`config.mk`:
```
export PLATFORM = asap7
export DESIGN_NAME = io_input_cond
export DESIGN_NICKNAME = d
export VERILOG_FILES = /design/src/rtl/io_pkg.sv /design/src/rtl/debounce_cell.sv /design/src/rtl/io_input_cond.sv
export SDC_FILE = /design/constraint.sdc
export NUM_CORES = 1
export LEC_CHECK = 0
export BUFFER_PORTS_ARGS = -buffer_cell BUFx2_ASAP7_75t_R
export CORE_MARGIN = 1
export CORE_UTILIZATION = 28
export CORNER = BC
export CTS_CLUSTER_DIAMETER = 15
export DETAILED_ROUTE_END_ITERATION = 7
export PLACE_DENSITY = 0.49
export SLEW_MARGIN = 40
export SYNTH_ARGS = -nofsm -noshare
export SYNTH_HDL_FRONTEND = slang
export SYNTH_HIERARCHICAL = 1
export SYNTH_MINIMUM_KEEP_SIZE = 0
export SYNTH_SLANG_ARGS = --single-unit
```
`constraint.sdc`:
```
# times in ps, capacitances in fF
create_clock -name clk -period 190 [get_ports clk]
set_input_delay 28.5 -clock clk [delete_from_list [all_inputs] [get_ports clk]]
set_output_delay 28.5 -clock clk [all_outputs]
set_load 0.5 [all_outputs]
```
`src/rtl/io_pkg.sv`:
```
// io_pkg: shared MMIO address map for the board I/O blocks.
`default_nettype none

package io_pkg;

  localparam logic [31:0] IO_OUT0_ADDR = 32'h0000_7000;
  localparam logic [31:0] IO_OUT1_ADDR = 32'h0000_7010;
  localparam logic [31:0] IO_OUT2_ADDR = 32'h0000_7020;
  localparam logic [31:0] IO_OUT3_ADDR = 32'h0000_7024;
  localparam logic [31:0] IO_IN_BASE   = 32'h0000_7800;

  localparam logic [3:0] IN_SW_OFF    = 4'h0;
  localparam logic [3:0] IN_BTN_OFF   = 4'h4;
  localparam logic [3:0] IN_PRESS_OFF = 4'h8;
  localparam logic [3:0] IN_REL_OFF   = 4'hC;

endpackage

`default_nettype wire

```
`src/rtl/debounce_cell.sv`:
```
// debounce_cell: two-flop synchroniser, glitch-rejecting debounce counter
// and edge strobes for one push-button.
`default_nettype none

module debounce_cell #(
  parameter int ACTIVE_LOW      = 1,
  parameter int DEBOUNCE_CYCLES = 500000
) (
  input  logic clk,
  input  logic rstn,
  input  logic i_btn,
  output logic o_level,
  output logic o_rise,
  output logic o_fall
);

  localparam int              CNT_W   = $clog2(DEBOUNCE_CYCLES);
  localparam logic [CNT_W-1:0] CNT_MAX = CNT_W'(DEBOUNCE_CYCLES - 1);

  logic             sync1;
  logic             sync2;
  logic             stable;
  logic [CNT_W-1:0] cnt;
  logic             flip;

  // Edge strobes are asserted in the cycle before the flip so the sticky
  // registers set on the same clock edge as the level change.
  assign flip    = (sync2 != stable) && (cnt == CNT_MAX);
  assign o_rise  = flip & sync2;
  assign o_fall  = flip & ~sync2;
  assign o_level = stable;

  always_ff @(posedge clk) begin
    if (!rstn) begin
      sync1  <= 1'b0;
      sync2  <= 1'b0;
      stable <= 1'b0;
      cnt    <= '0;
    end else begin
      sync1 <= (ACTIVE_LOW != 0) ? ~i_btn : i_btn;
      sync2 <= sync1;
      if (sync2 == stable) begin
        cnt <= '0;
      end else if (flip) begin
        stable <= sync2;
        cnt    <= '0;
      end else begin
        cnt <= cnt + 1'b1;
      end
    end
  end

endmodule

`default_nettype wire

```
`src/rtl/io_input_cond.sv`:
```
// io_input_cond: synchronised switches, debounced buttons and W1C sticky
// press/release registers behind a zero-wait-state MMIO read port.
`default_nettype none

module io_input_cond
  import io_pkg::*;
#(
  parameter int SW_W            = 32,
  parameter int N_BTN           = 4,
  parameter int BTN_ACTIVE_LOW  = 1,
  parameter int DEBOUNCE_CYCLES = 500000
) (
  input  logic             clk,
  input  logic             rstn,
  input  logic [SW_W-1:0]  i_io_sw,
  input  logic [N_BTN-1:0] i_io_btn,
  input  logic             i_sel,
  input  logic [3:0]       i_addr,
  input  logic             i_we,
  input  logic [31:0]      i_wdata,
  output logic [31:0]      o_rdata,
  output logic             o_btn_evt
);

  logic [SW_W-1:0]  sw_s1;
  logic [SW_W-1:0]  sw_s2;
  logic [N_BTN-1:0] level;
  logic [N_BTN-1:0] rise;
  logic [N_BTN-1:0] fall;
  logic [N_BTN-1:0] press;
  logic [N_BTN-1:0] rel;
  logic [N_BTN-1:0] clr_press;
  logic [N_BTN-1:0] clr_rel;
  logic [3:0]       reg_off;
  logic             wr_hit;
  logic             unused_bits;

  assign reg_off     = {i_addr[3:2], 2'b00};
  assign wr_hit      = i_sel & i_we;
  assign clr_press   = (wr_hit && reg_off == IN_PRESS_OFF) ? i_wdata[N_BTN-1:0] : '0;
  assign clr_rel     = (wr_hit && reg_off == IN_REL_OFF)   ? i_wdata[N_BTN-1:0] : '0;
  assign unused_bits = ^{i_addr[1:0], i_wdata};

  for (genvar i = 0; i < N_BTN; i++) begin : g_btn
    debounce_cell #(
      .ACTIVE_LOW      (BTN_ACTIVE_LOW),
      .DEBOUNCE_CYCLES (DEBOUNCE_CYCLES)
    ) u_cell (
      .clk     (clk),
      .rstn    (rstn),
      .i_btn   (i_io_btn[i]),
      .o_level (level[i]),
      .o_rise  (rise[i]),
      .o_fall  (fall[i])
    );
  end

  // Set is OR-ed in after the clear so a coincident event is never lost.
  always_ff @(posedge clk) begin
    if (!rstn) begin
      sw_s1 <= '0;
      sw_s2 <= '0;
      press <= '0;
      rel   <= '0;
    end else begin
      sw_s1 <= i_io_sw;
      sw_s2 <= sw_s1;
      press <= (press & ~clr_press) | rise;
      rel   <= (rel & ~clr_rel) | fall;
    end
  end

  always_comb begin
    o_rdata = '0;
    if (i_sel) begin
      case (reg_off)
        IN_SW_OFF:    o_rdata[SW_W-1:0]  = sw_s2;
        IN_BTN_OFF:   o_rdata[N_BTN-1:0] = level;
        IN_PRESS_OFF: o_rdata[N_BTN-1:0] = press;
        IN_REL_OFF:   o_rdata[N_BTN-1:0] = rel;
        default:      o_rdata = '0;
      endcase
    end
  end

  assign o_btn_evt = (|press) | (|rel);

endmodule

`default_nettype wire

```
==> flow_summary.json, run 1 <==
{
  "status": "finished with violations",
  "failed_checks": "setup timing",
  "total_power_mw": 2.70,
  "synthAdderAreaFrac_pct": 0,
  "wl_per_cell_um": 1.53,
  "synthSimpleGateAreaFrac_pct": 34.3,
  "grt_overflow_total": 0,
  "drc_errors": 0,
  "setup_ws_ps": -14.8,
  "numCtsBuffers": 17,
  "synthesis.area_um2": 96.7,
  "hold-path-cell-count": 5,
  "hold_viol_final": 0,
  "avgSynthCellArea_um2": 0.143,
  "ys.warnings.count": 36,
  "drv_cap": 0,
  "synth_xor_area_share_pct": 3.98,
  "clockPowerShare_pct": 45.1,
  "placed_cell_area_um2": 111,
  "intPower_mw": 1.98,
  "cts.clk_slew.worst_paths_ps": 13,
  "dr.first_iter.drc_count": 107,
  "yosys.cell_types.count": 29,
  "io_pins": 109,
  "first_pass_iters": 3,
  "die_area_um2": 423,
  "final_cell_mix": "BUFx2, DFFHQNx1, BUFx3, AND2x2, INVx1",
  "p_sw_mw": 0.719,
  "final_area_um2": 129,
  "p_leak_nw": 88.8,
  "layout_commonest_cell": "BUFx2",
  "whs_ps": 5.40,
  "vias": 6455,
  "gp_congestion": 0.528,
  "via_per_inst": 5.79,
  "p_comb_share_pct": 6.6,
  "setup-violations-final": 21,
  "critical_path_required_ps": 162,
  "synth_comb_area_leader": "simple AND/OR/NAND/NOR gates",
  "synth_nets": 754,
  "grt_pass1_vias": 6001,
  "grt.total_usage_pct": 4.97,
  "final_max_slew_viol_count": 0,
  "coreArea_um2": 340,
  "synth-compound-area-share_pct": 6.46,
  "max_freq_mhz": 4880,
  "worst_pin_slew_ps": 105,
  "critPathMaxFanout": 3,
  "holdCritPathClass": "in2reg",
  "grt_pass1_wl_um": 2810,
  "relSlewSlack_pct": 67.0,
  "rr_worst_depth": 5,
  "seqPwrFrac_pct": 48.3,
  "ant_nets": 0,
  "clk_latency_ps": 65,
  "path_class": "reg2out",
  "cp_data_arrival_time_ps": 176,
  "critPathCaptureType": "output port",
  "port_buffers": 78,
  "worstHoldEndpoint": "g_btn[1].u_cell/sync1",
  "drive_gt1_share_pct": 54.4,
  "start_util_pct": 28.4,
  "cts.sinks": 160,
  "netlist_instances": 678,
  "antennaDiodeCount": 0,
  "cts_buffer_depth": 2,
  "die_w_um": 20.6,
  "r2r_start": "g_btn[2].u_cell/cnt[3]",
  "regToRegEndpoint": "g_btn[2].u_cell/cnt[1]",
  "fin_nets": 1041,
  "wl_um": 1700,
  "syn_to_final_growth_pct": 33.1,
  "p_per_area_mw_per_mm2": 21000,
  "synth.ff_latch_count": 160,
  "cts_tree": "done",
  "cp-start-kind": "flop",
  "hold_start": "i_io_btn[1]",
  "grt_max_degree": 68,
  "skew_ps": 5.94,
  "r2r_slack_ps": -5,
  "rsz0062_at_grt": "true",
  "placementRows": 68,
  "root_buffer": "BUFx4",
  "htreeDepth": 4,
  "period_minus_slack_ps": 205,
  "p_sw_share_pct": 26.7,
  "fp.dieH_um": 20.6,
  "period_share_pct": 108,
  "yosysSeqAreaShare_pct": 48.3,
  "hpwl_um": 1180,
  "vdd_drop_max_v": 0.00796
}
## power groups by stage
| stage | clock network (mW) | logic (mW) | registers [mW] |
|---|---|---|---|
| after floorplan | 0 | 0.0878 | 1.34 |
| after global placement | 0 | 0.122 | 1.34 |
| after detailed placement | 0 | 0.122 | 1.34 |
| after CTS | 1.24 | 0.175 | 1.30 |
| after global routing | 1.28 | 0.188 | 1.30 |
| final | 1.22 | 0.178 | 1.30 |
## worst max-delay path, cell delays in order (launching register included)
cell and delay [ps]:
DFFHQNx1 44, AND4x1 24, AND5x1 26, INVx1 7
BUFx3 13
## flip-flops by register name (all words and copies together) (netlist names)
name and cells:
press 4, sw_s2 32, rel 4, g_btn.u_cell/o_level 4, g_btn.u_cell/sync1 4, g_btn.u_cell/cnt 76
sw_s1 32, g_btn.u_cell/sync2 4
## final cells by class
class | instances | area, um^2
fillers | 1619 | 211
inverters | 70 | 3.12
clock buffers | 17 | 3.37
repair buffers | 297 | 24.3
well taps | 136 | 3.97
multi-input cells | 419 | 43.4
flip-flops and latches | 160 | 46.7
clock inverters | 15 | 3.75
## cell usage after synthesis (all sizes together)
cell type    n  share of area [%]
OR3         33                3.0
AND2        97                9.7
NAND3        1               0.17
OA211       20                2.4
AO21         8               0.72
OA21         4               0.42
NOR2        37                4.6
BUF         29                3.8
DFFHQN     160                 48
XNOR2        8                1.3
INV         70                3.2
NAND2       52                4.7
AND3        52                5.0
AOI21        4               0.48
OAI21       20                2.4
AND5         1               0.12
OR2         12                1.1
AND4         2               0.23
OR5         16                1.9
OR4         36                3.8
XOR2        16                2.7
## through the flow
| step | setup WS, ps | instances | util (%) | TNS [ps] |
|---|---|---|---|---|
| 3_3_place_gp | -4.48 | 947 | 32.6 | -17.8 |
| 2_1_floorplan | -8.98 | 678 | - | -278 |
| 3_5_place_dp | -4.16 | 947 | 32.6 | -12.1 |
| 4_1_cts | -18.1 | 1108 | 37.5 | -60.1 |
| 5_1_grt | -24.2 | 1114 | 37.8 | -309 |
| 6_report | -14.8 | 1114 | 37.8 | -85.5 |
## routing by layer
layer | vias to the layer above | routed length [um] | GRT usage (%)
M3 | 175 | 751 | 8.75
M7 | - | 0 | 0
M1 | 2809 | - | -
M6 | 0 | 0 | 0
M5 | 0 | 39 | 1.29
M2 | 3433 | 822 | 12.9
M4 | 38 | 90 | 1.49
## what timing repair did
item / CTS / global route
pin swaps: 9 / 18
gates cloned: 1 / 2
setup endpoints to repair: 31 / 68
hold buffers: 115 / 2
setup buffers: 13 / 3
endpoints found under the hold margin: 40 / 2
resized for setup: 7 / 16
## how the worst max path moves through the flow
stage | startpoint | to | slack, ps | cells after the start
finish | rel[2] | o_btn_evt | -15 | 4
detailed placement | g_btn[1].u_cell/cnt[3] | press[1] | -4 | 6
floorplan | g_btn[0].u_cell/cnt[0] | g_btn[0].u_cell/cnt[17] | -9 | 5
CTS | rel[2] | o_btn_evt | -18 | 4
global route | rel[2] | o_btn_evt | -24 | 4
global placement | g_btn[1].u_cell/cnt[3] | press[1] | -4 | 6
## cells by family after synthesis
logic type             count (synthesis)
AO/OA/AOI/OAI                         56
AND/OR/NAND/NOR                      339
XOR/XNOR                              24
flip-flops                           160
buffers and inverters                 99
(Power assumes the default switching activity.)
==> run 2: changes to the inputs <==
--- a/config.mk
+++ b/config.mk
@@ -7,11 +7,11 @@
 export LEC_CHECK = 0
 export BUFFER_PORTS_ARGS = -buffer_cell BUFx2_ASAP7_75t_R
 export CORE_MARGIN = 1
-export CORE_UTILIZATION = 28
+export CORE_UTILIZATION = 47
 export CORNER = BC
 export CTS_CLUSTER_DIAMETER = 15
 export DETAILED_ROUTE_END_ITERATION = 7
-export PLACE_DENSITY = 0.49
+export PLACE_DENSITY = 0.73
 export SLEW_MARGIN = 40
 export SYNTH_ARGS = -nofsm -noshare
 export SYNTH_HDL_FRONTEND = slang
==> constraint.sdc (replaced) <==
# times in ps, capacitances in fF
create_clock -name clk -period 190 [get_ports clk]
set_input_delay 28.5 -clock clk [delete_from_list [all_inputs] [get_ports clk]]
set_output_delay 28.5 -clock clk [all_outputs]
set_load 5 [all_outputs]
==> run 2 against run 1 <==
  * The flow still finishes with violations (setup timing)
  * Design area shrank 0.79%
  * Routed wire length is 1.2% higher
  * Via count grew 3.4%
  * Worst hold slack worse by 2.0 ps
  * Clock skew decreased by 0.31 ps
  * Register-to-register slack barely moved
  * Combinational power increased by 4%
  * First-iteration DRC count up 34%
  * Core utilization is 26 points higher
  * Global-route usage is 3.3 points higher
  * Sequential share of layout area increased by 0.29 points
  * Fmax down 2.8%
  * Critical endpoint unchanged
  * Largest power group is now clock
==> flow_summary.json, run 2 (synthesized netlist as in run 1, its figures left out) <==
{
  "drive_gt1_share_pct": 54.3,
  "final_area_um2": 128,
  "coreArea_um2": 201,
  "crit_path_cell_trace": "AND4x1, AND5x1, INVx1, BUFx3",
  "antennaDiodeCount": 0,
  "grt_pass1_wl_um": 2890,
  "skew_ps": 5.63,
  "io_pins": 109,
  "p_leak_nw": 89.6,
  "cts.clk_slew.worst_paths_ps": 14,
  "port_buffers": 78,
  "regToRegEndpoint": "g_btn[2].u_cell/cnt[13]",
  "syn_to_final_growth_pct": 32.0,
  "worst_pin_slew_ps": 62.0,
  "status": "finished with violations",
  "final_max_slew_viol_count": 0,
  "drv_cap": 0,
  "r2r_start": "g_btn[2].u_cell/cnt[3]",
  "wl_per_cell_um": 1.59,
  "max_freq_mhz": 4740,
  "htreeDepth": 4,
  "period_minus_slack_ps": 211,
  "grt_max_degree": 37,
  "layout_commonest_cell": "BUFx2",
  "fin_nets": 1043,
  "rsz0062_at_grt": "true",
  "grt.total_usage_pct": 8.24,
  "vdd_drop_max_v": 0.00767,
  "ant_nets": 0,
  "grt_overflow_total": 0,
  "failed_checks": "setup timing",
  "largest_reg_flops": 76,
  "holdCritPathClass": "in2reg",
  "crit_path_top_delay_cell": "DFFHQNx1",
  "first_pass_iters": 4,
  "cts.sinks": 160,
  "reg.largest.list": "g_btn.u_cell/cnt (76), sw_s1 (32), sw_s2 (32)",
  "clk_latency_ps": 64,
  "fin_util_pct": 63.5,
  "gp_congestion": 0.567,
  "setup_ws_ps": -20.8,
  "cts_buffer_depth": 2,
  "hold_viol_final": 0,
  "drc_errors": 0,
  "final_cell_mix": "BUFx2, DFFHQNx1, BUFx3, AND2x2, INVx1",
  "path_class": "reg2out",
  "setup-violations-final": 42,
  "r2r_slack_ps": -5,
  "numCtsBuffers": 17,
  "root_buffer": "BUFx4",
  "p_per_area_mw_per_mm2": 22600,
  "placed_cell_area_um2": 110,
  "critPathMaxFanout": 3,
  "cp_data_arrival_time_ps": 182,
  "critical_path_required_ps": 162,
  "die_area_um2": 267,
  "top_register": "g_btn.u_cell/cnt",
  "vias": 6675,
  "instances_no_fill": 1083,
  "max_stage_delay_ps": 44,
  "relSlewSlack_pct": 80.6,
  "fp.dieH_um": 16.3,
  "period_share_pct": 111,
  "crit_path_end": "o_btn_evt",
  "start_util_pct": 48.1,
  "cp-start-kind": "flop",
  "via_per_inst": 6.16,
  "worstSetupStartpoint": "rel[2]",
  "grt_pass1_vias": 6601,
  "placed_cells_incl_taps": 918,
  "hpwl_um": 1170,
  "placementRows": 52,
  "dr.first_iter.drc_count": 143,
  "die_w_um": 16.3,
  "cts_tree": "done",
  "total_power_mw": 2.88,
  "rr_worst_depth": 5,
  "critPathCaptureType": "output port",
  "wl_um": 1720
}
## run 2: worst min path at each step
stage | startpoint | to | slack, ps | cells after the start
floorplan | rstn | g_btn[0].u_cell/sync2 | 31 | 1
global placement | sw_s1[13] | sw_s2[13] | 41 | 2
detailed placement | sw_s1[17] | sw_s2[17] | 42 | 2
CTS | i_io_sw[10] | sw_s1[10] | 0.04 | 4
global route | i_io_sw[9] | sw_s1[9] | 0.1 | 4
finish | i_io_sw[9] | sw_s1[9] | 3 | 4
## run 2: where the power goes
group          switching (mW)  internal [mW]  leakage, nW
registers              0.0132           1.29         26.1
logic                  0.0759          0.109         57.6
clock network           0.540          0.848         5.97
total                   0.629           2.25         89.6
## run 2: stage by stage
stage	hold WS, ps	worst slack (ps)	setup TNS [ps]
floorplan	30.7	-8.98	-278
global placement	41.4	0.415	0
detailed placement	41.6	-1.11	-1.11
CTS	0.0414	-23.5	-78.4
global route	0.150	-29.0	-343
finish	3.35	-20.8	-153
## run 2: layer usage
layer / vias up / track usage, % / routed length [um]
M1: 2812 / - / -
M2: 3522 / 17.8 / 658
M3: 286 / 17.0 / 872
M4: 55 / 2.28 / 135
M5: 0 / 3.09 / 58
M6: 0 / 0 / 0
M7: - / 0 / 0
## run 2: layout make-up
class,count,area [um^2]
Timing Repair Buffer,299,24.3
Fill cell,881,73.3
Clock inverter,8,1.71
Sequential cell,160,46.7
Inverter,70,3.12
Tap cell,104,3.03
Clock buffer,23,5.38
Multi-Input combinational cell,419,43.4
## run 2: what timing repair did
action,in CTS,in global routing
endpoints found under the hold margin,41,3
cloned,0,3
hold buffers,112,3
resized for setup,9,15
pin swaps,12,22
endpoints found under the setup margin,10,65
setup buffers,12,4
## run 2: worst max-delay path, delay by kind of cell (launching register included)
| kind | cells | cell delay [ps] |
|---|---|---|
| DFF | 1 | 44 |
| and+or+nand+nor | 2 | 51 |
| buffers and inverters | 2 | 24 |
==> run 3: changes to the inputs <==
--- a/config.mk
+++ b/config.mk
@@ -12,6 +12,7 @@
 export CTS_CLUSTER_DIAMETER = 15
 export DETAILED_ROUTE_END_ITERATION = 7
 export PLACE_DENSITY = 0.73
+export RECOVER_POWER = 25
 export SLEW_MARGIN = 40
 export SYNTH_ARGS = -nofsm -noshare
 export SYNTH_HDL_FRONTEND = slang
==> run 3 against run 2 <==
  * Sequential share of layout area is essentially flat
  * Clock power is essentially flat
  * Routed wire length grew 0.23%
  * Clock skew is essentially flat
  * Clock-buffer cell count is the same
  * Fmax is essentially flat
  * First-iteration DRC count shrank 23%
  * Worst setup slack lost 0.086 ps
  * Register-to-register slack is essentially flat
  * Design area is essentially flat
  * Critical path depth is the same
  * The run still ends with setup timing unresolved
==> flow_summary.json, run 3 (synthesized netlist as in run 1, its figures left out) <==
{
  "status": "finished with violations",
  "failed_checks": "setup timing",
  "grt.total_usage_pct": 8.24,
  "period_share_pct": 111,
  "port_buffers": 78,
  "max_stage_delay_ps": 44,
  "critPathMaxFanout": 3,
  "rsz0062_at_grt": "true",
  "total_power_mw": 2.88,
  "grt_pass1_vias": 6601,
  "die_w_um": 16.3,
  "final_cell_mix": "BUFx2, DFFHQNx1, BUFx3, AND2x2, INVx1",
  "start_util_pct": 48.1,
  "vias": 6700,
  "wl_per_cell_um": 1.60,
  "htreeDepth": 4,
  "pre_cts_ws_ps": -1.11,
  "largest_reg_flops": 76,
  "setup-violations-final": 41,
  "p_leak_nw": 89.6,
  "hpwl_um": 1170,
  "skew_ps": 5.62,
  "clk_latency_ps": 64,
  "wl_um": 1730,
  "fp.dieH_um": 16.3,
  "layout_commonest_cell": "BUFx2",
  "placed_cell_area_um2": 110,
  "reg.largest.list": "g_btn.u_cell/cnt (76), sw_s1 (32), sw_s2 (32)",
  "dr.first_iter.drc_count": 110,
  "drive_gt1_share_pct": 54.3,
  "crit_path_top_delay_cell": "DFFHQNx1",
  "dr_wl_m3_um": 875,
  "max_freq_mhz": 4740,
  "io_pins": 109,
  "critPathCaptureType": "output port",
  "hold_viol_final": 0,
  "wl_m4_um": 132,
  "cp_data_arrival_time_ps": 182,
  "placementRows": 52,
  "syn_to_final_growth_pct": 32.0,
  "setup_ws_ps": -20.9,
  "grt_max_degree": 37,
  "root_buffer": "BUFx4",
  "gp_congestion": 0.567,
  "cts.sinks": 160,
  "grt_overflow_total": 0,
  "holdCritPathClass": "in2reg",
  "fin_nets": 1043,
  "via_per_inst": 6.19,
  "critical_path_required_ps": 162,
  "cts_tree": "done",
  "cp-start-kind": "flop",
  "antennaDiodeCount": 0,
  "worst_pin_slew_ps": 85.9,
  "grt_pass1_wl_um": 2890,
  "p_per_area_mw_per_mm2": 22600,
  "period_minus_slack_ps": 211,
  "path_class": "reg2out",
  "final_max_slew_viol_count": 0,
  "first_pass_iters": 4,
  "cts_buffer_depth": 2,
  "vdd_drop_max_v": 0.00767,
  "crit_path_cell_trace": "AND4x1, AND5x1, INVx1, BUFx3",
  "r2r_slack_ps": -5,
  "final_area_um2": 128,
  "top_register": "g_btn.u_cell/cnt",
  "relSlewSlack_pct": 73.2,
  "cts.clk_slew.worst_paths_ps": 14,
  "die_area_um2": 267,
  "coreArea_um2": 201,
  "numCtsBuffers": 17,
  "m2_length_um": 662,
  "fillerInstances": 881,
  "ant_nets": 0,
  "drv_cap": 0,
  "drc_errors": 0
}
[run 3: changes by cell type in the layout (fill, tap and decap cells not counted)]
cell,delta
BUFx2,+3
BUFx3,-3
[run 3: final cells by class]
| class | instances | area (um^2) | share of cell area [%] |
|---|---|---|---|
| clock buffers | 23 | 5.38 | 4.22 |
| inverters | 70 | 3.12 | 2.45 |
| repair buffers | 299 | 24.2 | 19.0 |
| well taps | 104 | 3.03 | 2.38 |
| flip-flops and latches | 160 | 46.7 | 36.6 |
| clock inverters | 8 | 1.71 | 1.34 |
| multi-input cells | 419 | 43.4 | 34.0 |
[run 3: critical path: cells and delay by family (launching register included)]
kind / cells / cell delay [ps]
and+or+nand+nor: 2 / 51
DFF: 1 / 44
buffers and inverters: 2 / 24
[run 3: final timing paths]
check,cells after the start,to,start
worst max-delay path,4,o_btn_evt,rel[2]
worst max register to register,5,g_btn[2].u_cell/cnt[13],g_btn[2].u_cell/cnt[3]
worst min-delay path,4,sw_s1[9],i_io_sw[9]
worst min register to register,2,sw_s2[27],sw_s1[27]
[run 3: what timing repair did]
action	CTS	global route
setup buffers	12	4
gates resized for setup	9	15
gates cloned	0	3
hold buffers	112	3
pin swaps	12	22
endpoints found under the setup margin	10	65
endpoints found under the hold margin	41	3
[run 3: power by group]
group          leakage, nW  switching, mW  internal, mW  total, mW
sequential            26.1         0.0132          1.29       1.30
clock                 5.97          0.541         0.848       1.39
combinational         57.5         0.0759         0.109      0.185
[run 3: through the flow]
step | cells | util [%] | hold WS (ps) | setup TNS [ps]
after detailed placement | 918 | 54.7 | 41.6 | -1.11
after CTS | 1073 | 62.9 | 0.0414 | -78.4
after global routing | 1083 | 63.5 | 0.150 | -343
after global placement | 918 | 54.7 | 41.4 | 0
after floorplan | 678 | - | 30.7 | -278
final | 1083 | 63.5 | 3.38 | -148
[run 3: metal layers]
metal	vias up	share of wire, %	GRT usage [%]
M2	3543	38	17.8
M7	-	0	0
M3	290	51	17.0
M5	0	3.4	3.09
M6	0	0	0
M1	2812	-	-
M4	55	7.6	2.28
